===== config.mk =====
export PLATFORM = asap7
export DESIGN_NAME = sorted_cache
export DESIGN_NICKNAME = d
export VERILOG_FILES = /design/src/rtl/sorted_cache_pkg.sv /design/src/rtl/sorted_cache_searcher.sv /design/src/rtl/sorted_cache.sv
export SDC_FILE = /design/constraint.sdc
export NUM_CORES = 1
export LEC_CHECK = 0
export BUFFER_PORTS_ARGS = -buffer_cell BUFx4_ASAP7_75t_R
export CAP_MARGIN = 15
export CORE_AREA = 2.5 2.5 23.2 21.3
export CORNER = BC
export DETAILED_ROUTE_END_ITERATION = 12
export DIE_AREA = 0 0 25.7 23.8
export PLACE_DENSITY_LB_ADDON = 0.1
export SYNTH_ARGS = -nofsm -noshare
export SYNTH_HDL_FRONTEND = slang
export SYNTH_SLANG_ARGS = --single-unit
export TNS_END_PERCENT = 30

===== constraint.sdc =====
# times in ps, capacitances in fF
create_clock -name clk -period 510 [get_ports clk]
set_clock_uncertainty 5 [all_clocks]
set_input_delay 51 -clock clk [delete_from_list [all_inputs] [get_ports clk]]
set_output_delay 51 -clock clk [all_outputs]
set_load 2 [all_outputs]

===== src/rtl/sorted_cache_pkg.sv =====
// Shared constants for the sorted key/value cache: FSM encodings and the
// width helper for lo/hi/mid/count (one bit wider than an entry index).
package sorted_cache_pkg;

    typedef logic [1:0] state_t;

    localparam state_t ST_IDLE   = 2'd0;
    localparam state_t ST_SEARCH = 2'd1;
    localparam state_t ST_INSERT = 2'd2;
    localparam state_t ST_RESP   = 2'd3;

    function automatic int idx_w(input int depth);
        return $clog2(depth) + 1;
    endfunction

endpackage


===== src/rtl/sorted_cache_searcher.sv =====
// Half-open [lo,hi) binary search over the sorted key array; the caller
// feeds back the key at mid each cycle.
module sorted_cache_searcher
    import sorted_cache_pkg::*;
#(
    parameter int ADDR_W = 8,
    parameter int IW     = 4
) (
    input  logic              clk,
    input  logic              reset,
    input  logic              start,
    input  logic              step,
    input  logic [IW-1:0]     count,
    input  logic [ADDR_W-1:0] addr,
    input  logic [ADDR_W-1:0] mid_key,
    output logic              done,
    output logic              hit,
    output logic [IW-1:0]     index,
    output logic [IW-1:0]     mid
);

    logic [IW-1:0] lo_q, lo_d;
    logic [IW-1:0] hi_q, hi_d;
    logic [IW:0]   sum;

    // Extra bit keeps lo+hi exact even at the top of the range.
    assign sum   = {1'b0, lo_q} + {1'b0, hi_q};
    assign mid   = sum[IW:1];
    assign done  = (lo_q == hi_q);
    assign hit   = !done && (mid_key == addr);
    assign index = done ? lo_q : mid;

    always_comb begin
        lo_d = lo_q;
        hi_d = hi_q;
        if (start) begin
            lo_d = '0;
            hi_d = count;
        end else if (step && !done && !hit) begin
            if (mid_key < addr) begin
                lo_d = mid + 1'b1;
            end else begin
                hi_d = mid;
            end
        end
    end

    always_ff @(posedge clk or posedge reset) begin
        if (reset) begin
            lo_q <= '0;
            hi_q <= '0;
        end else begin
            lo_q <= lo_d;
            hi_q <= hi_d;
        end
    end

endmodule


===== src/rtl/sorted_cache.sv =====
// Sorted key/value cache: binary-search lookup, in-place write-hit update and
// one-cycle parallel shift-insert with largest-key eviction when full.
module sorted_cache
    import sorted_cache_pkg::*;
#(
    parameter int ADDR_W = 8,
    parameter int DATA_W = 8,
    parameter int DEPTH  = 8,
    localparam int IW    = idx_w(DEPTH)
) (
    input  logic              clk,
    input  logic              reset,
    input  logic              req_valid,
    output logic              req_ready,
    input  logic              req_write,
    input  logic [ADDR_W-1:0] req_addr,
    input  logic [DATA_W-1:0] req_data,
    output logic              resp_valid,
    output logic              resp_hit,
    output logic              resp_evict,
    output logic [DATA_W-1:0] resp_data,
    output logic [IW-1:0]     count,
    output logic              full
);

    localparam logic [IW-1:0] DEPTH_I = IW'(DEPTH);

    state_t              state_q, state_d;
    logic [IW-1:0]       count_q, count_d;
    logic                req_write_q, req_write_d;
    logic [ADDR_W-1:0]   req_addr_q, req_addr_d;
    logic [DATA_W-1:0]   req_data_q, req_data_d;
    logic                resp_hit_q, resp_hit_d;
    logic                resp_evict_q, resp_evict_d;
    logic [DATA_W-1:0]   resp_data_q, resp_data_d;

    logic [ADDR_W-1:0]   key_q  [DEPTH];
    logic [ADDR_W-1:0]   key_d  [DEPTH];
    logic [DATA_W-1:0]   data_q [DEPTH];
    logic [DATA_W-1:0]   data_d [DEPTH];

    logic                srch_start, srch_done, srch_hit;
    logic [IW-1:0]       srch_index, srch_mid, ins_pos;
    logic [ADDR_W-1:0]   mid_key;

    assign req_ready  = (state_q == ST_IDLE);
    assign resp_valid = (state_q == ST_RESP);
    assign resp_hit   = resp_hit_q;
    assign resp_evict = resp_evict_q;
    assign resp_data  = resp_data_q;
    assign count      = count_q;
    assign full       = (count_q == DEPTH_I);

    assign srch_start = (state_q == ST_IDLE) && req_valid;
    assign mid_key    = key_q[srch_mid[IW-2:0]];
    // Insertion past the last slot of a full array lands on the last slot.
    assign ins_pos    = (srch_index == DEPTH_I) ? DEPTH_I - 1'b1 : srch_index;

    sorted_cache_searcher #(
        .ADDR_W (ADDR_W),
        .IW     (IW)
    ) u_searcher (
        .clk     (clk),
        .reset   (reset),
        .start   (srch_start),
        .step    (state_q == ST_SEARCH),
        .count   (count_q),
        .addr    (req_addr_q),
        .mid_key (mid_key),
        .done    (srch_done),
        .hit     (srch_hit),
        .index   (srch_index),
        .mid     (srch_mid)
    );

    for (genvar gi = 0; gi < DEPTH; gi++) begin : g_entry
        localparam logic [IW-1:0] GI = IW'(gi);
        logic [ADDR_W-1:0] key_below;
        logic [DATA_W-1:0] data_below;
        logic              do_ins, do_shift, do_upd;

        if (gi == 0) begin : g_first
            assign key_below  = '0;
            assign data_below = '0;
        end else begin : g_rest
            assign key_below  = key_q[gi-1];
            assign data_below = data_q[gi-1];
        end

        // Entries above the insertion point move up; the top one falls off when full.
        assign do_ins   = (state_q == ST_INSERT) && (GI == ins_pos);
        assign do_shift = (state_q == ST_INSERT) && (GI > ins_pos);
        assign do_upd   = (state_q == ST_SEARCH) && srch_hit && req_write_q && (srch_mid == GI);

        assign key_d[gi]  = do_ins ? req_addr_q : (do_shift ? key_below : key_q[gi]);
        assign data_d[gi] = (do_ins || do_upd) ? req_data_q
                          : (do_shift ? data_below : data_q[gi]);
    end

    always_comb begin
        state_d      = state_q;
        count_d      = count_q;
        req_write_d  = req_write_q;
        req_addr_d   = req_addr_q;
        req_data_d   = req_data_q;
        resp_hit_d   = resp_hit_q;
        resp_evict_d = resp_evict_q;
        resp_data_d  = resp_data_q;
        case (state_q)
            ST_IDLE: begin
                if (req_valid) begin
                    req_write_d = req_write;
                    req_addr_d  = req_addr;
                    req_data_d  = req_data;
                    state_d     = ST_SEARCH;
                end
            end
            ST_SEARCH: begin
                if (srch_hit) begin
                    resp_hit_d   = 1'b1;
                    resp_evict_d = 1'b0;
                    resp_data_d  = req_write_q ? '0 : data_q[srch_mid[IW-2:0]];
                    state_d      = ST_RESP;
                end else if (srch_done) begin
                    resp_hit_d   = 1'b0;
                    resp_evict_d = 1'b0;
                    resp_data_d  = '0;
                    state_d      = req_write_q ? ST_INSERT : ST_RESP;
                end
            end
            ST_INSERT: begin
                resp_evict_d = full;
                if (!full) begin
                    count_d = count_q + 1'b1;
                end
                state_d = ST_RESP;
            end
            default: begin
                state_d = ST_IDLE;
            end
        endcase
    end

    always_ff @(posedge clk or posedge reset) begin
        if (reset) begin
            state_q      <= ST_IDLE;
            count_q      <= '0;
            req_write_q  <= 1'b0;
            req_addr_q   <= '0;
            req_data_q   <= '0;
            resp_hit_q   <= 1'b0;
            resp_evict_q <= 1'b0;
            resp_data_q  <= '0;
            for (int i = 0; i < DEPTH; i++) begin
                key_q[i]  <= '0;
                data_q[i] <= '0;
            end
        end else begin
            state_q      <= state_d;
            count_q      <= count_d;
            req_write_q  <= req_write_d;
            req_addr_q   <= req_addr_d;
            req_data_q   <= req_data_d;
            resp_hit_q   <= resp_hit_d;
            resp_evict_q <= resp_evict_d;
            resp_data_q  <= resp_data_d;
            key_q        <= key_d;
            data_q       <= data_d;
        end
    end

endmodule

===== asap7_excerpts/config.mk =====
# From asap7/config.mk (excerpt)
# A value set with ?= is a default, which the design's own settings replace.
export DONT_USE_CELLS          = *x1p*_ASAP7* *xp*_ASAP7*
export DONT_USE_CELLS          += SDF* ICG*
export PLACE_DENSITY ?= 0.60
export MIN_ROUTING_LAYER       ?= M2
export MIN_CLK_ROUTING_LAYER   ?= M4
export MAX_ROUTING_LAYER       ?= M7

===== asap7_excerpts/tech.lef =====
# From asap7/lef/asap7_tech_1x_201209.lef (excerpt)
LAYER M1
  TYPE ROUTING ;
  DIRECTION VERTICAL ;
  PITCH 0.036 ;
  WIDTH 0.018 ;
END M1
LAYER M2
  TYPE ROUTING ;
  DIRECTION HORIZONTAL ;
  WIDTH 0.018 ;
  PITCH 0.045 0.036 ;
END M2
LAYER M3
  TYPE ROUTING ;
  DIRECTION VERTICAL ;
  PITCH 0.036 ;
  WIDTH 0.018 ;
END M3
LAYER M4
  TYPE ROUTING ;
  DIRECTION HORIZONTAL ;
  PITCH 0.048 ;
  WIDTH 0.024 ;
END M4
LAYER M5
  TYPE ROUTING ;
  DIRECTION VERTICAL ;
  PITCH 0.048 ;
  WIDTH 0.024 ;
END M5
LAYER M6
  TYPE ROUTING ;
  DIRECTION HORIZONTAL ;
  PITCH 0.064 ;
  WIDTH 0.032 ;
END M6
LAYER M7
  TYPE ROUTING ;
  DIRECTION VERTICAL ;
  PITCH 0.064 ;
  WIDTH 0.032 ;
  TYPE ROUTING ;
  DIRECTION VERTICAL ;
END M7
# From asap7/lef/asap7sc7p5t_28_R_1x_220121a.lef (excerpt)
SITE asap7sc7p5t
  CLASS CORE ;
  SIZE 0.054 BY 0.270 ;
END asap7sc7p5t

===== asap7_excerpts/setRC.tcl =====
# From asap7/setRC.tcl (excerpt)
# Resistance in kohm and capacitance in fF, per um of wire. Final timing uses extracted values instead.
set_layer_rc -layer M2 -resistance 4.62311E-02 -capacitance 1.84542E-01
set_layer_rc -layer M3 -resistance 3.63251E-02 -capacitance 1.53955E-01
set_layer_rc -layer M4 -resistance 2.03083E-02 -capacitance 1.89434E-01
set_layer_rc -layer M5 -resistance 1.93005E-02 -capacitance 1.71593E-01
set_layer_rc -layer M6 -resistance 1.18619E-02 -capacitance 1.76146E-01
set_layer_rc -layer M7 -resistance 1.25311E-02 -capacitance 1.47030E-01
set_wire_rc -signal -resistance 3.23151E-02 -capacitance 1.73323E-01
set_wire_rc -clock -resistance 5.13971E-02 -capacitance 1.44549E-01

===== asap7_excerpts/cells.lib =====
/* Excerpt of the cell library that the flow read, with its values unchanged. It holds, for a
   selection of cell families, the type with the most total area after synthesis (run 1). Some cells
   of the worst setup path after layout (run 1) are included. Some of that path's arcs have their
   delay table, with only the index points near the path's slews and loads. Where several tables fit
   an arc's edges, the slowest sets its delay; tables that set no delay on this path are left out.
   Further tables are examples, with their first few index points only. Units and nominal
   conditions, the same in each file, are given once. Everything else is left out. */
/* asap7/lib/NLDM/asap7sc7p5t_AO_RVT_FF_nldm_211120.lib.gz */
library (asap7sc7p5t_AO_RVT_FF_nldm_211120) {
  delay_model : table_lookup;
  capacitive_load_unit (1,ff);
  leakage_power_unit : "1pW";
  time_unit : "1ps";
  voltage_unit : "1V";
  nom_temperature : 0;
  nom_voltage : 0.77;
  operating_conditions (PVT_0P77V_0C) {
    process : 1;
    temperature : 0;
    voltage : 0.77;
  }
  power_lut_template (power_template_7x7_x1) {
    variable_1 : input_transition_time;
    variable_2 : total_output_net_capacitance;
  }
  cell (AO21x1_ASAP7_75t_R) {
    area : 0.08748;
    leakage_power () {
      value : 82.0151;
    }
    pin (Y) {
      direction : output;
      function : "(A1 * A2) + (B)";
      internal_power () {
        related_pin : "B";
        when : "(!A1 * !A2)";
        rise_power (power_template_7x7_x1) {
          index_1 ("5, 10");
          index_2 ("0.72, 1.44");
          values ( \
            "0.124563, 0.130423", \
            "0.118582, 0.123404" \
          );
        }
      }
    }
    pin (A1) {
      direction : input;
      capacitance : 0.620008;
    }
    pin (A2) {
      direction : input;
      capacitance : 0.634173;
    }
    pin (B) {
      direction : input;
      capacitance : 0.634463;
    }
  }
}
/* asap7/lib/NLDM/asap7sc7p5t_INVBUF_RVT_FF_nldm_220122.lib.gz */
library (asap7sc7p5t_INVBUF_RVT_FF_nldm_211120) {
  lu_table_template (delay_template_7x7_x1) {
    variable_1 : input_net_transition;
    variable_2 : total_output_net_capacitance;
  }
  cell (BUFx2_ASAP7_75t_R) {
    area : 0.0729;
    leakage_power () {
      value : 86.9786;
    }
    pin (Y) {
      direction : output;
      function : "A";
    }
    pin (A) {
      direction : input;
      capacitance : 0.577042;
    }
  }
  cell (BUFx6f_ASAP7_75t_R) {
    area : 0.1458;
    pin (Y) {
      direction : output;
      function : "A";
      timing () {
        related_pin : "A";
        timing_sense : positive_unate;
        timing_type : combinational;
        cell_rise (delay_template_7x7_x1) {
          index_1 ("20, 40, 80");
          index_2 ("11.52, 23.04, 46.08");
          values ( \
            "19.9247, 25.3504, 35.7968", \
            "23.5191, 28.9429, 39.4394", \
            "28.2278, 33.6601, 44.03" \
          );
        }
      }
    }
    pin (A) {
      direction : input;
      capacitance : 1.33316;
    }
  }
  cell (INVx2_ASAP7_75t_R) {
    area : 0.05832;
    pin (Y) {
      direction : output;
      function : "!A";
      timing () {
        related_pin : "A";
        timing_sense : negative_unate;
        timing_type : combinational;
        cell_fall (delay_template_7x7_x1) {
          index_1 ("20, 40, 80");
          index_2 ("2.88, 5.76, 11.52");
          values ( \
            "9.84565, 14.151, 21.0103", \
            "12.6278, 18.3764, 26.9845", \
            "15.9492, 23.5895, 35.3561" \
          );
        }
      }
    }
    pin (A) {
      direction : input;
      capacitance : 1.32045;
    }
  }
}
/* asap7/lib/NLDM/asap7sc7p5t_OA_RVT_FF_nldm_211120.lib.gz */
library (asap7sc7p5t_OA_RVT_FF_nldm_211120) {
  lu_table_template (delay_template_7x7_x1) {
    variable_1 : input_net_transition;
    variable_2 : total_output_net_capacitance;
  }
  cell (OA211x2_ASAP7_75t_R) {
    area : 0.11664;
    leakage_power () {
      value : 109.87;
    }
    pin (Y) {
      direction : output;
      function : "(A1 * B * C) + (A2 * B * C)";
      timing () {
        related_pin : "B";
        timing_sense : positive_unate;
        timing_type : combinational;
        when : "(A1 * A2 * C)";
        cell_fall (delay_template_7x7_x1) {
          index_1 ("20, 40");
          index_2 ("1.44, 2.88");
          values ( \
            "30.2822, 33.1619", \
            "37.2423, 40.0897" \
          );
        }
      }
    }
    pin (A1) {
      direction : input;
      capacitance : 0.541166;
    }
    pin (A2) {
      direction : input;
      capacitance : 0.570419;
    }
    pin (B) {
      direction : input;
      capacitance : 0.437017;
    }
    pin (C) {
      direction : input;
      capacitance : 0.447261;
    }
  }
}
/* asap7/lib/NLDM/asap7sc7p5t_SIMPLE_RVT_FF_nldm_211120.lib.gz */
library (asap7sc7p5t_SIMPLE_RVT_FF_nldm_250407) {
  lu_table_template (delay_template_7x7) {
    variable_1 : input_net_transition;
    variable_2 : total_output_net_capacitance;
  }
  cell (AND3x1_ASAP7_75t_R) {
    area : 0.08748;
    pin (Y) {
      direction : output;
      function : "(A * B * C)";
      timing () {
        related_pin : "B";
        timing_sense : positive_unate;
        timing_type : combinational;
        cell_fall (delay_template_7x7) {
          index_1 ("10, 20");
          index_2 ("1.44, 2.88");
          values ( \
            "14.4225, 17.9346", \
            "17.1399, 20.6945" \
          );
        }
      }
    }
    pin (A) {
      direction : input;
      capacitance : 0.653322;
    }
    pin (B) {
      direction : input;
      capacitance : 0.612447;
    }
    pin (C) {
      direction : input;
      capacitance : 0.645417;
    }
  }
  cell (FAx1_ASAP7_75t_R) {
    area : 0.20412;
    pin (CON) {
      direction : output;
      function : "(!A * !B) + (!A * !CI) + (!B * !CI)";
    }
    pin (SN) {
      direction : output;
      function : "(A * B * !CI) + (A * !B * CI) + (!A * B * CI) + (!A * !B * !CI)";
      timing () {
        related_pin : "CON";
        timing_sense : negative_unate;
        timing_type : combinational_rise;
        when : "(!A * !B * CI)";
        cell_rise (delay_template_7x7) {
          index_1 ("20, 40, 80");
          index_2 ("0.72, 1.44");
          values ( \
            "12.8218, 16.15", \
            "16.6515, 21.0538", \
            "21.8325, 27.6352" \
          );
        }
      }
    }
    pin (A) {
      direction : input;
      capacitance : 2.04328;
    }
    pin (B) {
      direction : input;
      capacitance : 2.24198;
    }
    pin (CI) {
      direction : input;
      capacitance : 1.65129;
    }
  }
  cell (NAND2x1_ASAP7_75t_R) {
    area : 0.08748;
    cell_leakage_power : 73.0228;
    leakage_power () {
      value : 73.0228;
    }
    pin (Y) {
      direction : output;
      function : "(!A) + (!B)";
    }
    pin (A) {
      direction : input;
      capacitance : 1.07898;
    }
    pin (B) {
      direction : input;
      capacitance : 1.08055;
    }
  }
  cell (OR3x1_ASAP7_75t_R) {
    area : 0.08748;
    pin (Y) {
      direction : output;
      function : "(A) + (B) + (C)";
      timing () {
        related_pin : "B";
        timing_sense : positive_unate;
        timing_type : combinational;
        cell_fall (delay_template_7x7) {
          index_1 ("10, 20, 40");
          index_2 ("1.44, 2.88, 5.76");
          values ( \
            "22.8326, 27.0857, 34.4821", \
            "25.0305, 29.2927, 36.6892", \
            "28.6273, 33.0291, 40.5594" \
          );
        }
      }
    }
    pin (A) {
      direction : input;
      capacitance : 0.653695;
    }
    pin (B) {
      direction : input;
      capacitance : 0.613187;
    }
    pin (C) {
      direction : input;
      capacitance : 0.646268;
    }
  }
}
/* asap7/lib/NLDM/asap7sc7p5t_SEQ_RVT_FF_nldm_220123.lib */
library (asap7sc7p5t_SEQ_RVT_FF_nldm_220123) {
  power_lut_template (passive_power_template_7x1) {
    variable_1 : input_transition_time;
  }
  cell (DFFASRHQNx1_ASAP7_75t_R) {
    area : 0.37908;
    leakage_power () {
      value : 190.671;
    }
    pin (QN) {
      direction : output;
      function : "IQN";
    }
    pin (CLK) {
      direction : input;
      capacitance : 0.503152;
      internal_power () {
        when : "(!D * !RESETN * !SETN * !QN)";
        rise_power (passive_power_template_7x1) {
          index_1 ("5, 10, 20");
          values ( \
            "0.3345, 0.32966, 0.324972" \
          );
        }
      }
    }
    pin (D) {
      direction : input;
      capacitance : 0.623429;
    }
    pin (RESETN) {
      direction : input;
      capacitance : 0.802909;
    }
    pin (SETN) {
      direction : input;
      capacitance : 1.16446;
    }
    ff (IQN,IQNN) {
      clear : "!SETN";
      clocked_on : "CLK";
      next_state : "!D";
      preset : "!RESETN";
    }
  }
}

Yosys cells after proc, flatten, opt, wreduce, memory -nomap -nowiden
Cells that the tools add are included.
{"block": "word_totals", "register_bits": 169, "latchBits": 0, "ram_bits": 0, "rom_bits": 0, "in_bits": 20, "output_inout_bits": 17, "elab_cells": 187, "mem_count": 0}
{"block": "op_classes", "add_sub_neg": 3, "n_mul": 0, "n_div": 0, "magnitude_cmp": 9, "eq_ne": 24, "n_shift": 0, "n_mux": 56, "bitwise": 2, "n_reduce_logical": 67}
{"cell": "$mux 8", "count": 37}
{"cell": "$bmux 8 s3", "count": 2}
{"cell": "$reduce_bool 2->1", "count": 18}
{"cell": "$mux 4", "count": 8}
{"cell": "$logic_and 1x1->1", "count": 29}
{"cell": "$eq 3x4->1 const A", "count": 4}
{"cell": "$eq 4x3->1 const B", "count": 4}
{"cell": "$gt 3x4->1 const A", "count": 4}
{"cell": "$reduce_and 2->1", "count": 7}
{"cell": "$add 4x1->4 const B", "count": 2}
{"cell": "$eq 2x4->1 const A", "count": 2}
{"cell": "$eq 4x2->1 const B", "count": 2}
{"cell": "$eq 4x4->1 const B", "count": 2}
{"cell": "$eq 8x8->1", "count": 1}
{"cell": "$gt 2x4->1 const A", "count": 2}
{"cell": "$logic_not 4->1", "count": 2}
{"cell": "$logic_or 1x1->1", "count": 8}
{"cell": "$lt 8x8->1", "count": 1}
{"cell": "$mux 2", "count": 3}
{"cell": "$pmux 2 s3", "count": 1}
{"cell": "$add 4x4->5", "count": 1}
{"cell": "$eq 1x4->1 const A", "count": 1}
{"cell": "$eq 2x2->1 const B", "count": 2}
{"cell": "$eq 4x1->1 const B", "count": 1}
{"cell": "other kinds (12)", "count": 17}

Depth between registers and ports, before layout
Gate-level depths: netlist (run 1).
{"block": "depth", "depth_word": 12, "mapped_depth": 17, "depth_no_buf": 14}

Modules after synthesis
From an unflattened synthesis (run 1), not the netlist that was laid out.
{"block": "unflattened", "hier_cells": 1032, "area_unflattened_um2": 149.999}
{"module": "sorted_cache", "instances": 1, "cells_each": 924, "area_each_um2": 136.279, "seq_area_each_um2": 61.032}
{"module": "sorted_cache_searcher", "instances": 1, "cells_each": 108, "area_each_um2": 13.720, "seq_area_each_um2": 3.033}

Worst setup path after synthesis (run 1)
OpenSTA, ideal clock, no wires.
{"block": "synth_path", "kind": "reg2reg", "from": "reg u_searcher.hi_q[0]", "to": "reg data_q (netlist bit g_entry[3].data_below[0])", "setup_time_ps": 14.9, "t_arrival_ps": 414.2, "required_ps": 490.1, "slack_ps": 75.8, "stages_incl_launch_ff": 18, "n_path_buf": 3, "period_less_slack_ps": 434.2, "path_cell_list": "DFFASRHQNx1 -> OR2x2 -> MAJx2 -> MAJx2 -> INVx1 -> FAx1 -> BUFx6f -> INVx2 -> BUFx6f -> OA211x2 -> OR3x1 -> AND3x1 -> OR4x1 -> AO211x2 -> OR5x1 -> BUFx6f -> AOI21x1 -> AO221x1"}
{"block": "synth_via", "elab_chain_len": 12, "elab_cells_between_ends": 23, "classes_between": "add/sub: 1; order compare: 1; eq/ne: 5; mux: 6; bitwise: 1; reduce/logical: 9"}
{"element": "start: declaration", "line": "sorted_cache_searcher.sv:23", "source": "logic [IW-1:0] hi_q, hi_d;"}
{"element": "start signal: assignment", "line": "sorted_cache_searcher.sv:54", "source": "hi_q <= hi_d;"}
{"element": "$add 4x4->5", "line": "sorted_cache_searcher.sv:27", "source": "assign sum = {1'b0, lo_q} + {1'b0, hi_q};"}
{"element": "$not 3->4 (implied by the code)", "line": "sorted_cache.sv:55", "source": "assign mid_key = key_q[srch_mid[IW-2:0]];"}
{"element": "$bmux 8 s3", "line": "sorted_cache.sv:55"}
{"element": "$mux 8 (implied by the code) (2 in a row)", "line": "sorted_cache.sv:55"}
{"element": "$eq 8x8->1", "line": "sorted_cache_searcher.sv:30", "source": "assign hit = !done && (mid_key == addr);"}
{"element": "$logic_and 1x1->1", "line": "sorted_cache_searcher.sv:30"}
{"element": "$logic_and 1x1->1 (3 in a row)", "line": "sorted_cache.sv:93", "source": "assign do_upd = (state_q == ST_SEARCH) && srch_hit && req_write_q && (srch_mid == GI);"}
{"element": "$logic_or 1x1->1", "line": "sorted_cache.sv:96", "source": "assign data_d[gi] = (do_ins || do_upd) ? req_data_q"}
{"element": "$mux 8 / $reduce_bool 2->1 (equally long branches)"}
{"element": "end signal: assignment", "line": "sorted_cache.sv:168", "source": "data_q <= data_d;"}
{"element": "end: declaration", "line": "sorted_cache.sv:39", "source": "logic [DATA_W-1:0] data_q [DEPTH];"}
Parallel ways exist; a longest one is shown, timed or not. The select of a mux whose other input is x is not followed.
A chain may end at the register's enable or synchronous reset.

Final worst setup path (run 1)
{"block": "layout_path", "from": "reg u_searcher.lo_q[0]", "to": "reg data_q[7] (netlist name)"}
{"block": "layout_via", "elab_chain_len": 12, "elab_cells_between_ends": 23, "classes_between": "add/sub: 1; order compare: 1; eq/ne: 5; mux: 6; bitwise: 1; reduce/logical: 9"}
{"element": "start: declaration", "line": "sorted_cache_searcher.sv:22", "source": "logic [IW-1:0] lo_q, lo_d;"}
{"element": "start signal: assignment", "line": "sorted_cache_searcher.sv:53", "source": "lo_q <= lo_d;"}
{"element": "$add 4x4->5", "line": "sorted_cache_searcher.sv:27"}
{"element": "$not 3->4 (implied by the code)", "line": "sorted_cache.sv:55"}
{"element": "$bmux 8 s3", "line": "sorted_cache.sv:55"}
{"element": "$mux 8 (implied by the code) (2 in a row)", "line": "sorted_cache.sv:55"}
{"element": "$eq 8x8->1", "line": "sorted_cache_searcher.sv:30"}
{"element": "$logic_and 1x1->1", "line": "sorted_cache_searcher.sv:30"}
{"element": "$logic_and 1x1->1 (3 in a row)", "line": "sorted_cache.sv:93"}
{"element": "$logic_or 1x1->1", "line": "sorted_cache.sv:96"}
{"element": "$mux 8 / $reduce_bool 2->1 (equally long branches)"}
Parallel ways exist; a longest one is shown, timed or not. The select of a mux whose other input is x is not followed.

Cells and area after synthesis (run 1), for the excerpt's cell types
{"cell_type": "DFFASRHQNx1", "count": 169, "area_um2": 64.065}
{"cell_type": "AO21x1", "count": 101, "area_um2": 8.835}
{"cell_type": "OA211x2", "count": 69, "area_um2": 8.048}
{"cell_type": "NAND2x1", "count": 82, "area_um2": 7.173}
{"cell_type": "BUFx2", "count": 70, "area_um2": 5.103}
{"cell_type": "AND3x1", "count": 45, "area_um2": 3.937}
{"cell_type": "OR3x1", "count": 17, "area_um2": 1.487}
{"cell_type": "BUFx6f", "count": 10, "area_um2": 1.458}
{"cell_type": "FAx1", "count": 2, "area_um2": 0.408}
{"cell_type": "INVx2", "count": 1, "area_um2": 0.058}
{"cell_type": "types not in the excerpt (36)", "count": 497, "area_um2": 51.249}
{"cell_type": "all cells", "count": 1063, "area_um2": 151.822}

Cell delays on the worst setup path of the routed design (run 1)
Extracted parasitics: loads include the wires, and delays are computed at the effective capacitance, not at the whole load.
{"block": "layout_path_start", "kind": "reg2reg", "launch_clk_at_ps": 66.8}
{"cell_type": "DFFASRHQNx1", "pins": "CLK to QN", "edges": "rise to fall", "wire_delay_in_ps": 0.0, "input_transition_ps": 13.6, "fanout": 3, "output_load_fF": 2.69, "arc_delay_ps": 48.3}
{"cell_type": "OR2x2", "pins": "A to Y", "edges": "fall to fall", "wire_delay_in_ps": 0.2, "input_transition_ps": 26.3, "fanout": 2, "output_load_fF": 2.83, "arc_delay_ps": 23.4}
{"cell_type": "MAJx2", "pins": "C to Y", "edges": "fall to fall", "wire_delay_in_ps": 0.2, "input_transition_ps": 11.9, "fanout": 1, "output_load_fF": 1.22, "arc_delay_ps": 20.9}
{"cell_type": "MAJx2", "pins": "C to Y", "edges": "fall to fall", "wire_delay_in_ps": 0.1, "input_transition_ps": 9.1, "fanout": 1, "output_load_fF": 0.81, "arc_delay_ps": 19.4}
{"cell_type": "INVx1", "pins": "A to Y", "edges": "fall to rise", "wire_delay_in_ps": 0.1, "input_transition_ps": 7.8, "fanout": 1, "output_load_fF": 1.76, "arc_delay_ps": 8.8}
{"cell_type": "FAx1", "pins": "CI to CON", "edges": "rise to fall", "wire_delay_in_ps": 0.2, "input_transition_ps": 12.9, "fanout": 3, "output_load_fF": 2.63, "arc_delay_ps": 21.2}
{"cell_type": "FAx1", "pins": "CON to SN", "edges": "fall to rise", "wire_delay_in_ps": 0.0, "input_transition_ps": 35.0, "fanout": 1, "output_load_fF": 1.39, "arc_delay_ps": 19.5}
{"cell_type": "BUFx6f", "pins": "A to Y", "edges": "rise to rise", "wire_delay_in_ps": 0.1, "input_transition_ps": 36.7, "fanout": 33, "output_load_fF": 30.18, "arc_delay_ps": 26.6}
{"cell_type": "INVx2", "pins": "A to Y", "edges": "rise to fall", "wire_delay_in_ps": 7.1, "input_transition_ps": 43.6, "fanout": 10, "output_load_fF": 6.16, "arc_delay_ps": 19.0}
{"cell_type": "OA211x2", "pins": "B to Y", "edges": "fall to fall", "wire_delay_in_ps": 1.1, "input_transition_ps": 25.9, "fanout": 1, "output_load_fF": 0.83, "arc_delay_ps": 31.1}
{"cell_type": "OR3x1", "pins": "B to Y", "edges": "fall to fall", "wire_delay_in_ps": 0.1, "input_transition_ps": 10.6, "fanout": 2, "output_load_fF": 2.06, "arc_delay_ps": 24.7}
{"cell_type": "AND3x1", "pins": "B to Y", "edges": "fall to fall", "wire_delay_in_ps": 0.2, "input_transition_ps": 16.8, "fanout": 2, "output_load_fF": 2.04, "arc_delay_ps": 17.6}
{"cell_type": "OR4x1", "pins": "D to Y", "edges": "fall to fall", "wire_delay_in_ps": 0.3, "input_transition_ps": 13.6, "fanout": 3, "output_load_fF": 3.09, "arc_delay_ps": 34.8}
{"cell_type": "AO211x2", "pins": "C to Y", "edges": "fall to fall", "wire_delay_in_ps": 0.5, "input_transition_ps": 22.5, "fanout": 6, "output_load_fF": 4.88, "arc_delay_ps": 25.5}
{"cell_type": "OR5x1", "pins": "A to Y", "edges": "fall to fall", "wire_delay_in_ps": 0.8, "input_transition_ps": 17.8, "fanout": 1, "output_load_fF": 0.92, "arc_delay_ps": 28.6}
{"cell_type": "BUFx3", "pins": "A to Y", "edges": "fall to fall", "wire_delay_in_ps": 0.1, "input_transition_ps": 12.5, "fanout": 22, "output_load_fF": 19.85, "arc_delay_ps": 26.4}
{"cell_type": "OA21x2", "pins": "A2 to Y", "edges": "fall to fall", "wire_delay_in_ps": 4.1, "input_transition_ps": 42.2, "fanout": 8, "output_load_fF": 12.18, "arc_delay_ps": 40.5}
{"cell_type": "OAI22x1", "pins": "B1 to Y", "edges": "fall to rise", "wire_delay_in_ps": 1.3, "input_transition_ps": 36.8, "fanout": 1, "output_load_fF": 0.72, "arc_delay_ps": 14.8}
{"block": "layout_capture", "t_arrival_ps": 534.5, "required_ps": 555.1, "slack_ps": 20.5}

==> summary.md, run 1 <==
| Metric | Value |
|---|---|
| CTS sink cnt | `169` |
| Largest family of logic cells by synthesized area | `compound AO/OA/AOI/OAI gates` |
| Sum Neg Setup Slack | `0 ps` |
| Layout Area Growth over Synthesis | `11.3%` |
| Compound-Gate Fraction of Synth Area | `32.2%` |
| Placed cell count | `1,342` |
| Synth Cell Area | `152 um^2` |
| Slowest cell delay on critical path | `48 ps` |
| Most used cell, CP | `MAJx2` |
| Final period util | `96.0%` |
| Synth cell types | `46` |
| Post-synth ARST share | `100%` |
| H-tree Lvls | `4` |
| Number of synthesized register bits | `169` |
| ANT cells | `0` |
| Worst path buffer plus inverter count | `4` |
| Clock tree root buffer cell | `BUFx4` |
| Max Transition Viols Final | `0` |
| Total CTS buffers | `17` |
| Port-buffer cells | `36` |
| Initial Utilization | `40.1%` |
| Ranking of synthesized cells by area | `DFFASRHQNx1 42%, AO21x1 5.8%, OA211x2 5.3%` |
| Worst skew pair latency | `67 ps` |
| Sequential fraction of the synthesis area | `42.2%` |
| Setup crit end kind | `flip-flop` |
| Area of the multi-input gates | `75.6 um^2` |
| WL M3 | `1.77 mm` |
| Rel. slew slack | `19.4%` |
| Final Util | `44.6%` |
| CORE AREA | `about 380 um^2` |
| Final Hold Fails | `0` |
| Dpl hpwl | `2.85 mm` |
| Critical Path RT | `555 ps` |
| Simple-Gate Fraction of Synth Area | `between 10% and 20%` |
| Largest net degree at the start of global routing | `81` |
| Row count | `68` |
| All-layer global routing usage | `7.87%` |
| DR pass1 iterations | `4` |
| Post-Synthesis Cells | `1,063` |
| Outcome | `finished, final reports clean` |
| Area leader, netlist | `DFFASRHQNx1` |
| WL/cell | `2.92 um` |
| Filler Cells Inserted | `1,993` |
| Final worst-path setup slack | `20.5 ps` |
| CP Cell Sequence | `OR2x2, MAJx2, MAJx2, INVx1, FAx1, BUFx6f, INVx2, OA211x2, OR3x1, AND3x1, OR4x1, AO211x2, OR5x1, BUFx3, OA21x2, OAI22x1` |
| Most common cell in the netlist | `DFFASRHQNx1` |
| Routed WL | `4.06 mm` |
| Residual DRC count | `0` |
| Kind of critical path | `reg -> reg` |
| Initial DRC count | `404` |
| Length of routed M4 wiring | `~390 um` |
| Top FF cell, synth | `DFFASRHQNx1` |
| Chip width | `25.7 um` |
| RSZ-0062 raised after global routing | `no` |
| Setup violations, final | `0` |
| Maxcap violations | `0` |
| FF+latch area | `64.1 um^2` |
| I/O pin count | `37` |
| Die ar. | `612 um^2` |
| Slew @ Worst Pin | `around 260 ps` |
| Vias in the first global route | `about 9,600` |
| Delay-heaviest family, CP | `simple AND/OR/NAND/NOR gates` |
| Clk pin slew, worst setup/hold paths | `about 14 ps` |
| CTS tree | `done` |
| Pre-CTS WS | `20.4 ps` |
| Antenna Nets Post-Route | `0` |
| CTS Buffer Depth | `2` |
| Grt total ovfl | `0` |
| GPL Wtd Cong | `approximately 0.57` |
| XOR/XNOR Fraction of Synth Area | `approximately 1.4%` |
| Crit-path max FO | `33` |
| Clock period minus worst slack | `489 ps` |
| Slowest library cell on the worst path | `DFFASRHQNx1` |
| Fin cells | `about 1,400` |
| Startpoint type of the worst setup path | `flip-flop` |
| Worst Hold Class | `in -> reg` |
| Syn avg cell area | `0.143 um^2` |
| Critical path arrival | `535 ps` |
| Post-synth top area share | `42.2%` |
| Die height | `roughly 24 um` |
| DR vias | `11,400` |
| Top cells by count, synth | `169 x DFFASRHQNx1, 115 x INVx1, 101 x AO21x1` |
| Adder-Cell Fraction of Synth Area | `less than 1%` |
| Global-route wire length before repair | `roughly 6 mm` |
| Vias per cell | `approximately 8` |
| Post-CTS setup buffer count | `0` |
| Synth warnings | `1` |
| Peak Freq | `2040 MHz` |
| M2 WL | `1.85 mm` |
| Nets | `~1,300` |
| Share of layout cells above drive strength 1 | `28.5%` |
worst reg2reg max path: cells and delay by family, from the launching register on:
family / cells / stage delay [ps]
fa+ha+maj: 3 / 82
buf+inv: 4 / 88
simple gates: 5 / 131
flops: 1 / 48
compound gates: 4 / 119
state kept, by name, summed over array words and instances, names as in the netlist:
signal	count
count	4
resp_hit	1
g_entry.data_below	56
req_data_q	8
state_q	2
req_write_q	1
u_searcher.lo_q	4
u_searcher.hi_q	4
resp_data	8
resp_evict	1
key_q	8
req_addr_q	8
g_entry.key_below	56
data_q	8
cells by family (layout without fill, tap and decap cells):
| group | Yosys count | in the layout |
|---|---|---|
| xor gates and xnor gates | 13 | 13 |
| AOI/OAI and AO/OA | 409 | 409 |
| DFF | 169 | 169 |
| other | 1 | 169 |
| and+or+nand+nor | 264 | 264 |
| adders and majority gates | 5 | 5 |
| buffers and inverters | 202 | 225 |
stage by stage:
stage               area [um^2]  hold slack [ps]
floorplan                   159             31.8
global placement            162             33.7
detailed placement          162             33.3
CTS                         169             2.94
global route                169             3.47
finish                      169             6.93
final cells by class:
type,count,share of cell area [%]
inverters,116,3.03
tie cells,169,4.38
multi-input cells,691,44.7
clock inverters,7,0.363
well taps,136,2.35
clock buffers,25,2.96
repair buffers,77,4.26
flip-flops and latches,169,37.9
worst paths after layout:
path	from	end	slack, ps	cells past startpoint
worst max-delay path	u_searcher.lo_q[0]	data_q[7]	21	16
worst min-delay path	req_write	req_write_q	7	4
worst max register to register	u_searcher.lo_q[0]	data_q[7]	21	16
worst min register to register	g_entry[7].key_below[2]	key_q[2]	31	1
max in group asynchronous	reset	g_entry[2].data_below[4]	359	3
min in group asynchronous	reset	g_entry[6].key_below[7]	8	2
placed cells by master (no fill, tap or decap), drive strengths merged, types with 21 or more instances in the layout:
master	count
OR2	24
AND2	42
OA21	44
OA211	69
AOI21	43
NOR2	37
INV	123
AND3	46
NAND2	82
DFFASRHQN	169
OA22	21
TIEHI	169
BUF	102
AO221	25
AO21	102
routing by layer:
layer / track usage, % / vias to the layer above / part of all wire (%)
M1: - / 3964 / -
M4: 2.27 / 38 / 9.7
M6: 0 / 0 / 0
M3: 13.8 / 705 / 44
M2: 21.2 / 6654 / 45
M7: 0 / - / 0
M5: 1.17 / 2 / 1.2
timing repair:
action,CTS,global route
resized for setup,0,1
hold buffers,16,0
endpoints found under the setup margin,0,23
hold endpoints to repair,16,0
Power of run 1 is not shown: default switching activity piles up to over one toggle a cycle in this logic, so the estimate is an artifact.
==> run 2: changes to the inputs <==
CORE_AREA = 2.5 2.5 19 17.6   (was 2.5 2.5 23.2 21.3)
DIE_AREA = 0 0 21.5 20.1   (was 0 0 25.7 23.8)
==> run 2 against run 1 <==
  * Clock-buffer cell count fell by 8
  * Critical endpoint unchanged
  * Non-clock buffer count fell by 3
  * Routed wire length fell by 13%
  * Hold slack got worse by 6.0 ps
  * Register-to-register slack got worse by 12 ps
==> summary.md, run 2 (synthesis results as in run 1) <==
| Metric | Value |
|---|---|
| Final period util | `98.4% (was 96.0%)` |
| Total CTS buffers | `17 (unchanged)` |
| Crit-path max FO | `22 (was 33)` |
| Maxcap violations | `0 (unchanged)` |
| Die height | `20.1 um (was 23.8 um)` |
| CORE AREA | `244 um^2 (was 379 um^2)` |
| Layout Area Growth over Synthesis | `12.1% (was 11.3%)` |
| Clock tree root buffer cell | `BUFx4 (unchanged)` |
| Worst skew pair latency | `70 ps (was 67 ps)` |
| Kind of critical path | `reg -> reg (unchanged)` |
| Filler Cells Inserted | `1,198 (was 1,993)` |
| Max Transition Viols Final | `0 (unchanged)` |
| Critical path arrival | `545 ps (was 535 ps)` |
| I/O pin count | `37 (unchanged)` |
| Clock period minus worst slack | `502 ps (was 489 ps)` |
| Die ar. | `432 um^2 (was 612 um^2)` |
| Slew @ Worst Pin | `184 ps (was 258 ps)` |
| Global-route wire length before repair | `5.35 mm (was 6.01 mm)` |
| Vias in the first global route | `9,562 (was 9,570)` |
| Peak Freq | `1990 MHz (was 2040 MHz)` |
| Slowest cell delay on critical path | `49 ps (was 48 ps)` |
| Vias per cell | `8.31 (was 8.17)` |
| Critical Path RT | `553 ps (was 555 ps)` |
| Outcome | `finished, final reports clean (unchanged)` |
| Routed WL | `3.51 mm (was 4.06 mm)` |
| Chip width | `21.5 um (was 25.7 um)` |
| WL/cell | `2.58 um (was 2.92 um)` |
| RSZ-0062 raised after global routing | `no (unchanged)` |
| Grt total ovfl | `0 (unchanged)` |
| Nets | `1,260 (was 1,263)` |
| H-tree Lvls | `4 (unchanged)` |
| DR vias | `11,300 (was 11,400)` |
| Antenna Nets Post-Route | `0 (unchanged)` |
| Most used cell, CP | `MAJx2 (unchanged)` |
| Share of layout cells above drive strength 1 | `28.4% (was 28.5%)` |
| Setup violations, final | `0 (unchanged)` |
| Residual DRC count | `0 (unchanged)` |
| Setup crit end kind | `flip-flop (unchanged)` |
| Startpoint type of the worst setup path | `flip-flop (unchanged)` |
| Final Hold Fails | `0 (unchanged)` |
| Port-buffer cells | `36 (unchanged)` |
| All-layer global routing usage | `9.54% (was 7.87%)` |
| Initial Utilization | `62.3% (was 40.1%)` |
| Worst Hold Class | `in -> async (was in -> reg)` |
| CTS Buffer Depth | `2 (unchanged)` |
| Commonest non-fill, non-tap cells in the layout | `169 x DFFASRHQNx1, 169 x TIEHIx1, 114 x INVx1 (unchanged)` |
| Clk pin slew, worst setup/hold paths | `18 ps (was 14 ps)` |
| Slowest library cell on the worst path | `DFFASRHQNx1 (unchanged)` |
| ANT cells | `0 (unchanged)` |
| CP Cell Sequence | `OR2x2, MAJx2, MAJx2, INVx1, FAx1, BUFx8, INVx3, OA211x2, OR3x1, AND3x1, OR4x1, AO211x2, OR5x1, BUFx3, OA21x2, OAI22x1 (was OR2x2, MAJx2, MAJx2, INVx1, FAx1, BUFx6f, INVx2, OA211x2, OR3x1, AND3x1, OR4x1, AO211x2, OR5x1, BUFx3, OA21x2, OAI22x1)` |
| Dpl hpwl | `2.50 mm (was 2.85 mm)` |
| DR pass1 iterations | `4 (unchanged)` |
| CTS sink cnt | `169 (unchanged)` |
| Initial DRC count | `476 (was 404)` |
| Rel. slew slack | `42.6% (was 19.4%)` |
| Sum Neg Setup Slack | `0 ps (unchanged)` |
| Row count | `55 (was 68)` |
| Largest net degree at the start of global routing | `72 (was 81)` |
| CTS tree | `done (unchanged)` |
| GPL Wtd Cong | `0.595 (was 0.569)` |
run 2: cell count changes in the layout (fill, tap and decap cells not counted), sizes merged:
cell	before	now
CKINVDC	0	13
BUF	102	91
INV	123	118
run 2: layout make-up:
cell class | count | area [um^2] | share of cell area [%]
clock buffer | 17 | 3.37 | 1.98
clock inverter | 15 | 4.46 | 2.62
inverter | 116 | 5.13 | 3.02
multi-input combinational | 691 | 75.6 | 44.4
sequential | 169 | 64.1 | 37.6
tap | 110 | 3.21 | 1.89
tie | 169 | 7.39 | 4.34
timing repair buffer | 74 | 6.98 | 4.10
run 2: what timing repair did:
item,CTS,global route
cloned,0,1
resized for setup,1,2
pin swaps,0,1
setup endpoints to repair,3,39
setup buffers,0,1
hold buffers,16,0
endpoints found under the hold margin,16,0
run 2: worst paths after layout:
check	cells past startpoint	to	slack [ps]	startpoint
worst min-delay path	2	g_entry[7].key_below[7]	0.9	reset
worst max register to register	16	data_q[7]	8	u_searcher.hi_q[0]
worst min register to register	1	key_q[1]	33	g_entry[7].key_below[1]
min in group clk	3	req_addr_q[7]	4	req_addr[7]
worst max-delay path	16	data_q[7]	8	u_searcher.hi_q[0]
max in group asynchronous	3	g_entry[3].key_below[1]	389	reset
run 2: metal layers:
| metal | up-vias | global-route usage, % | routed length [um] | part of all wire [%] |
|---|---|---|---|---|
| M7 | - | 0 | 0 | 0 |
| M6 | 0 | 0 | 0 | 0 |
| M5 | 0 | 1.01 | 25 | 0.71 |
| M4 | 46 | 3.98 | 602 | 17 |
| M3 | 1041 | 17.1 | 1590 | 45 |
| M2 | 6260 | 24.8 | 1300 | 37 |
| M1 | 3960 | - | - | - |
run 2: worst max-delay path, delay by kind of cell (launching register included):
| kind | cells | cell delay, ps |
|---|---|---|
| simple gates | 5 | 129 |
| flops | 1 | 49 |
| compound gates | 4 | 114 |
| buf+inv | 4 | 84 |
| fa+ha+maj | 3 | 84 |
run 2: per-stage QoR:
step	hold WS, ps	cells	cell area [um^2]	util (%)	worst slack, ps
after CTS	4.39	1359	170	69.7	9.70
after floorplan	31.8	1231	159	-	75.8
after global routing	3.11	1361	170	69.8	2.61
after detailed placement	34.0	1311	161	66.0	8.98
after global placement	33.5	1311	161	66.0	12.3
final	0.942	1361	170	69.8	8.32
Power of run 2 is left out for the same reason.
==> run 3: changes to the inputs <==
ABC_AREA = 1   (was not set)
CORE_AREA = 2.5 2.5 19.9 18.4   (was 2.5 2.5 19 17.6)
DIE_AREA = 0 0 22.4 20.9   (was 0 0 21.5 20.1)
GPL_ROUTABILITY_DRIVEN = 0   (was not set)
==> run 3 against run 2 <==
  * Largest cell class unchanged
  * Cell count increased by 19%
  * Utilization decreased by 0.62 points
  * First-iteration DRC count decreased by 33%
  * Global-route usage increased by 0.11 points
  * Via count increased by 9.5%
==> summary.md, run 3 <==
| Metric | Value |
|---|---|
| Post-synth top area share | `38.1% (was 42.2%)` |
| Worst Hold Class | `in -> reg (was in -> async)` |
| Startpoint type of the worst setup path | `flip-flop (unchanged)` |
| RSZ-0062 raised after global routing | `no (unchanged)` |
| Total CTS buffers | `17 (unchanged)` |
| Ranking of synthesized cells by area | `DFFASRHQNx1 38%, OAI21x1 9.3%, AOI21x1 7.8% (was DFFASRHQNx1 42%, AO21x1 5.8%, OA211x2 5.3%)` |
| Setup violations, final | `0 (unchanged)` |
| Initial Utilization | `62.0% (was 62.3%)` |
| Power per cell area | `20,300 nW/um^2` |
| Largest net degree at the start of global routing | `52 (was 72)` |
| Peak VDD IR | `9.86 mV` |
| Kind of critical path | `reg -> reg (unchanged)` |
| Row count | `58 (was 55)` |
| CTS tree | `done (unchanged)` |
| WL/cell | `2.33 um (was 2.58 um)` |
| Routed WL | `3.77 mm (was 3.51 mm)` |
| Initial DRC count | `318 (was 476)` |
| Final worst-path setup slack | `24.5 ps (was 8.32 ps)` |
| Final period util | `95.2% (was 98.4%)` |
| Top FF cell, synth | `DFFASRHQNx1 (unchanged)` |
| Hold Crit Depth | `3` |
| Clock tree root buffer cell | `BUFx4 (unchanged)` |
| Hold Startpoint | `req_addr[6]` |
| Post-synth ARST share | `100% (unchanged)` |
| Maxcap violations | `0 (unchanged)` |
| Final Hold Fails | `0 (unchanged)` |
| Syn avg cell area | `0.132 um^2 (was 0.143 um^2)` |
| Port-buffer cells | `36 (unchanged)` |
| Share of layout cells above drive strength 1 | `14.9% (was 28.4%)` |
| Most common cell in the netlist | `INVx1 (was DFFASRHQNx1)` |
| Commonest non-fill, non-tap cells in the layout | `205 x INVx1, 169 x DFFASRHQNx1, 169 x TIEHIx1 (was 169 x DFFASRHQNx1, 169 x TIEHIx1, 114 x INVx1)` |
| Reg2reg start | `u_searcher.hi_q[0] (unchanged)` |
| Sw frac | `54.8%` |
| All-layer global routing usage | `9.65% (was 9.54%)` |
| Hold Path End | `req_addr_q[6]` |
| I/O pin count | `37 (unchanged)` |
| ANT cells | `0 (unchanged)` |
| Placed cell count | `1,564 (was 1,311)` |
| Residual DRC count | `0 (unchanged)` |
| CORE AREA | `271 um^2 (was 244 um^2)` |
| Layout Area Growth over Synthesis | `11.6% (was 12.1%)` |
| H-tree Lvls | `4 (unchanged)` |
| Clock period minus worst slack | `485 ps (was 502 ps)` |
| Vias in the first global route | `10,700 (was 9,562)` |
| Crit-path max FO | `32 (was 22)` |
| Sequential power share | `20.7%` |
| Filler Cells Inserted | `1,479 (was 1,198)` |
| DR vias | `12,400 (was 11,300)` |
| Nets | `1,509 (was 1,260)` |
| Combinational power share | `67.6%` |
| Fin cells | `1,615 (was 1,361)` |
| Post-Synthesis Cells | `1,273 (was 1,063)` |
| Outcome | `finished, final reports clean (unchanged)` |
| Vias per cell | `7.67 (was 8.31)` |
| Chip width | `22.4 um (was 21.5 um)` |
| Synth Cell Area | `168 um^2 (was 152 um^2)` |
| Psw | `2090 uW` |
| Worst R2R Setup Slack | `25 ps (was 8 ps)` |
| Rel. slew slack | `45.2% (was 42.6%)` |
| RR Endpoint | `g_entry[6].data_below[6] (was data_q[7])` |
| Grt total ovfl | `0 (unchanged)` |
| Die height | `20.9 um (was 20.1 um)` |
| Clk pin slew, worst setup/hold paths | `17 ps (was 18 ps)` |
| Reg2reg path depth | `19 (was 16)` |
| Critical path arrival | `528 ps (was 545 ps)` |
| Number of synthesized register bits | `169 (unchanged)` |
| DR pass1 iterations | `6 (was 4)` |
| Slew @ Worst Pin | `175 ps (was 184 ps)` |
| Peak Freq | `2060 MHz (was 1990 MHz)` |
| Max Transition Viols Final | `0 (unchanged)` |
| Die ar. | `468 um^2 (was 432 um^2)` |
| P_leak | `0.0950 uW` |
| Synth warnings | `1 (unchanged)` |
| Placed standard-cell area | `181 um^2 (was 161 um^2)` |
| CTS Buffer Depth | `2 (unchanged)` |
| Internal | `1730 uW` |
| Critical Path RT | `553 ps (about the same)` |
| Dpl hpwl | `2.84 mm (was 2.50 mm)` |
| Clock Power Share | `11.6%` |
| Global-route wire length before repair | `5.87 mm (was 5.35 mm)` |
| Top cells by count, synth | `206 x INVx1, 169 x DFFASRHQNx1, 134 x OAI21x1 (was 169 x DFFASRHQNx1, 115 x INVx1, 101 x AO21x1)` |
| CTS sink cnt | `169 (unchanged)` |
| Setup crit end kind | `flip-flop (unchanged)` |
| Area leader, netlist | `DFFASRHQNx1 (unchanged)` |
| Synth cell types | `36 (was 46)` |
| Worst skew pair latency | `67 ps (was 70 ps)` |
| Antenna Nets Post-Route | `0 (unchanged)` |
| Commonest non-fill, non-tap cell in the layout | `INVx1` |
| Sequential fraction of the synthesis area | `38.1% (was 42.2%)` |
| Design area | `188 um^2 (was 170 um^2)` |
| Pre-CTS WS | `-13.6 ps (was 8.98 ps)` |
## run 3: cell types whose count changed in the layout (fill, tap and decap cells not counted), sizes merged, moves of 35 or more
cell and change:
AND2 -35, OAI21 +116, NAND2 +44, OA211 -61
NOR2 +99, INV +104, AOI21 +69
## run 3: timing repair
action | CTS | global route
setup buffers | 2 | 0
setup endpoints to repair | 43 | 0
hold buffers | 17 | 1
endpoints found under the hold margin | 17 | 1
resized for setup | 0 | 0
## run 3: layout make-up
cell class                 instances  area, um^2  share of cell area [%]
multi-input combinational        822        88.6                    47.2
sequential                       169        64.1                    34.1
inverter                         213        9.49                    5.05
timing repair buffer              95        9.21                    4.91
tie                              169        7.39                    3.94
clock buffer                      19        3.78                    2.01
tap                              116        3.38                    1.80
clock inverter                    12        1.90                    1.01
## run 3: worst max-delay path: stages, from the launching register on
cell	delay, ps
DFFASRHQNx1	44
OR2x2	22
BUFx3	14
FAx1	52
BUFx6f	31
NAND2x1	21
OAI21x1	15
INVx1	12
OAI21x1	10
AOI21x1	14
OAI21x1	13
NAND2x1	20
NOR2x1	17
NAND2x1	20
NOR2x2	15
NAND3x2	25
NAND2x2	21
NAND2x2	39
NOR2x1	19
AOI21x1	14
## run 3: power groups by stage
stage	clock (uW)	combinational (uW)	sequential (uW)
global placement	0	2530	797
detailed placement	0	2550	797
global route	461	2680	800
finish	444	2580	792
CTS	447	2570	790
floorplan	0	2270	742
## run 3: cells by family after synthesis
| family | after synthesis | share of synthesized area [%] |
|---|---|---|
| buf+inv | 281 | 9.25 |
| other cells | 1 | 0.0260 |
| simple gates | 349 | 20.1 |
| flops | 169 | 38.1 |
| fa+ha+maj | 2 | 0.243 |
| xor+xnor | 9 | 0.858 |
| compound gates | 462 | 31.5 |
## run 3: how the worst max path moves through the flow
stage | from | endpoint
final | u_searcher.hi_q[0] | g_entry[6].data_below[6]
after global routing | u_searcher.hi_q[0] | g_entry[7].data_below[5]
after CTS | u_searcher.hi_q[0] | g_entry[6].data_below[6]
after detailed placement | u_searcher.lo_q[2] | g_entry[7].data_below[5]
after global placement | u_searcher.lo_q[2] | g_entry[7].data_below[5]
after floorplan | u_searcher.lo_q[0] | g_entry[5].data_below[1]
## run 3: metrics by stage
step	power, uW	hold slack (ps)	utilization (%)	TNS [ps]
after global routing	3940	5.98	69.2	0
after detailed placement	3350	33.2	66.5	-221
after floorplan	3020	31.9	-	0
after global placement	3320	32.9	66.4	-32.0
after CTS	3800	0.419	69.2	0
final	3820	8.45	69.2	0
## run 3: metal layers
| metal | up-vias | track usage, % | routed length, um |
|---|---|---|---|
| M1 | 4474 | - | - |
| M7 | - | 0 | 0 |
| M6 | 0 | 0 | 1 |
| M4 | 59 | 2.98 | 570 |
| M3 | 940 | 17.4 | 1690 |
| M5 | 2 | 1.28 | 39 |
| M2 | 6904 | 25.6 | 1460 |
Note: power is estimated with default switching activity, not from simulation.
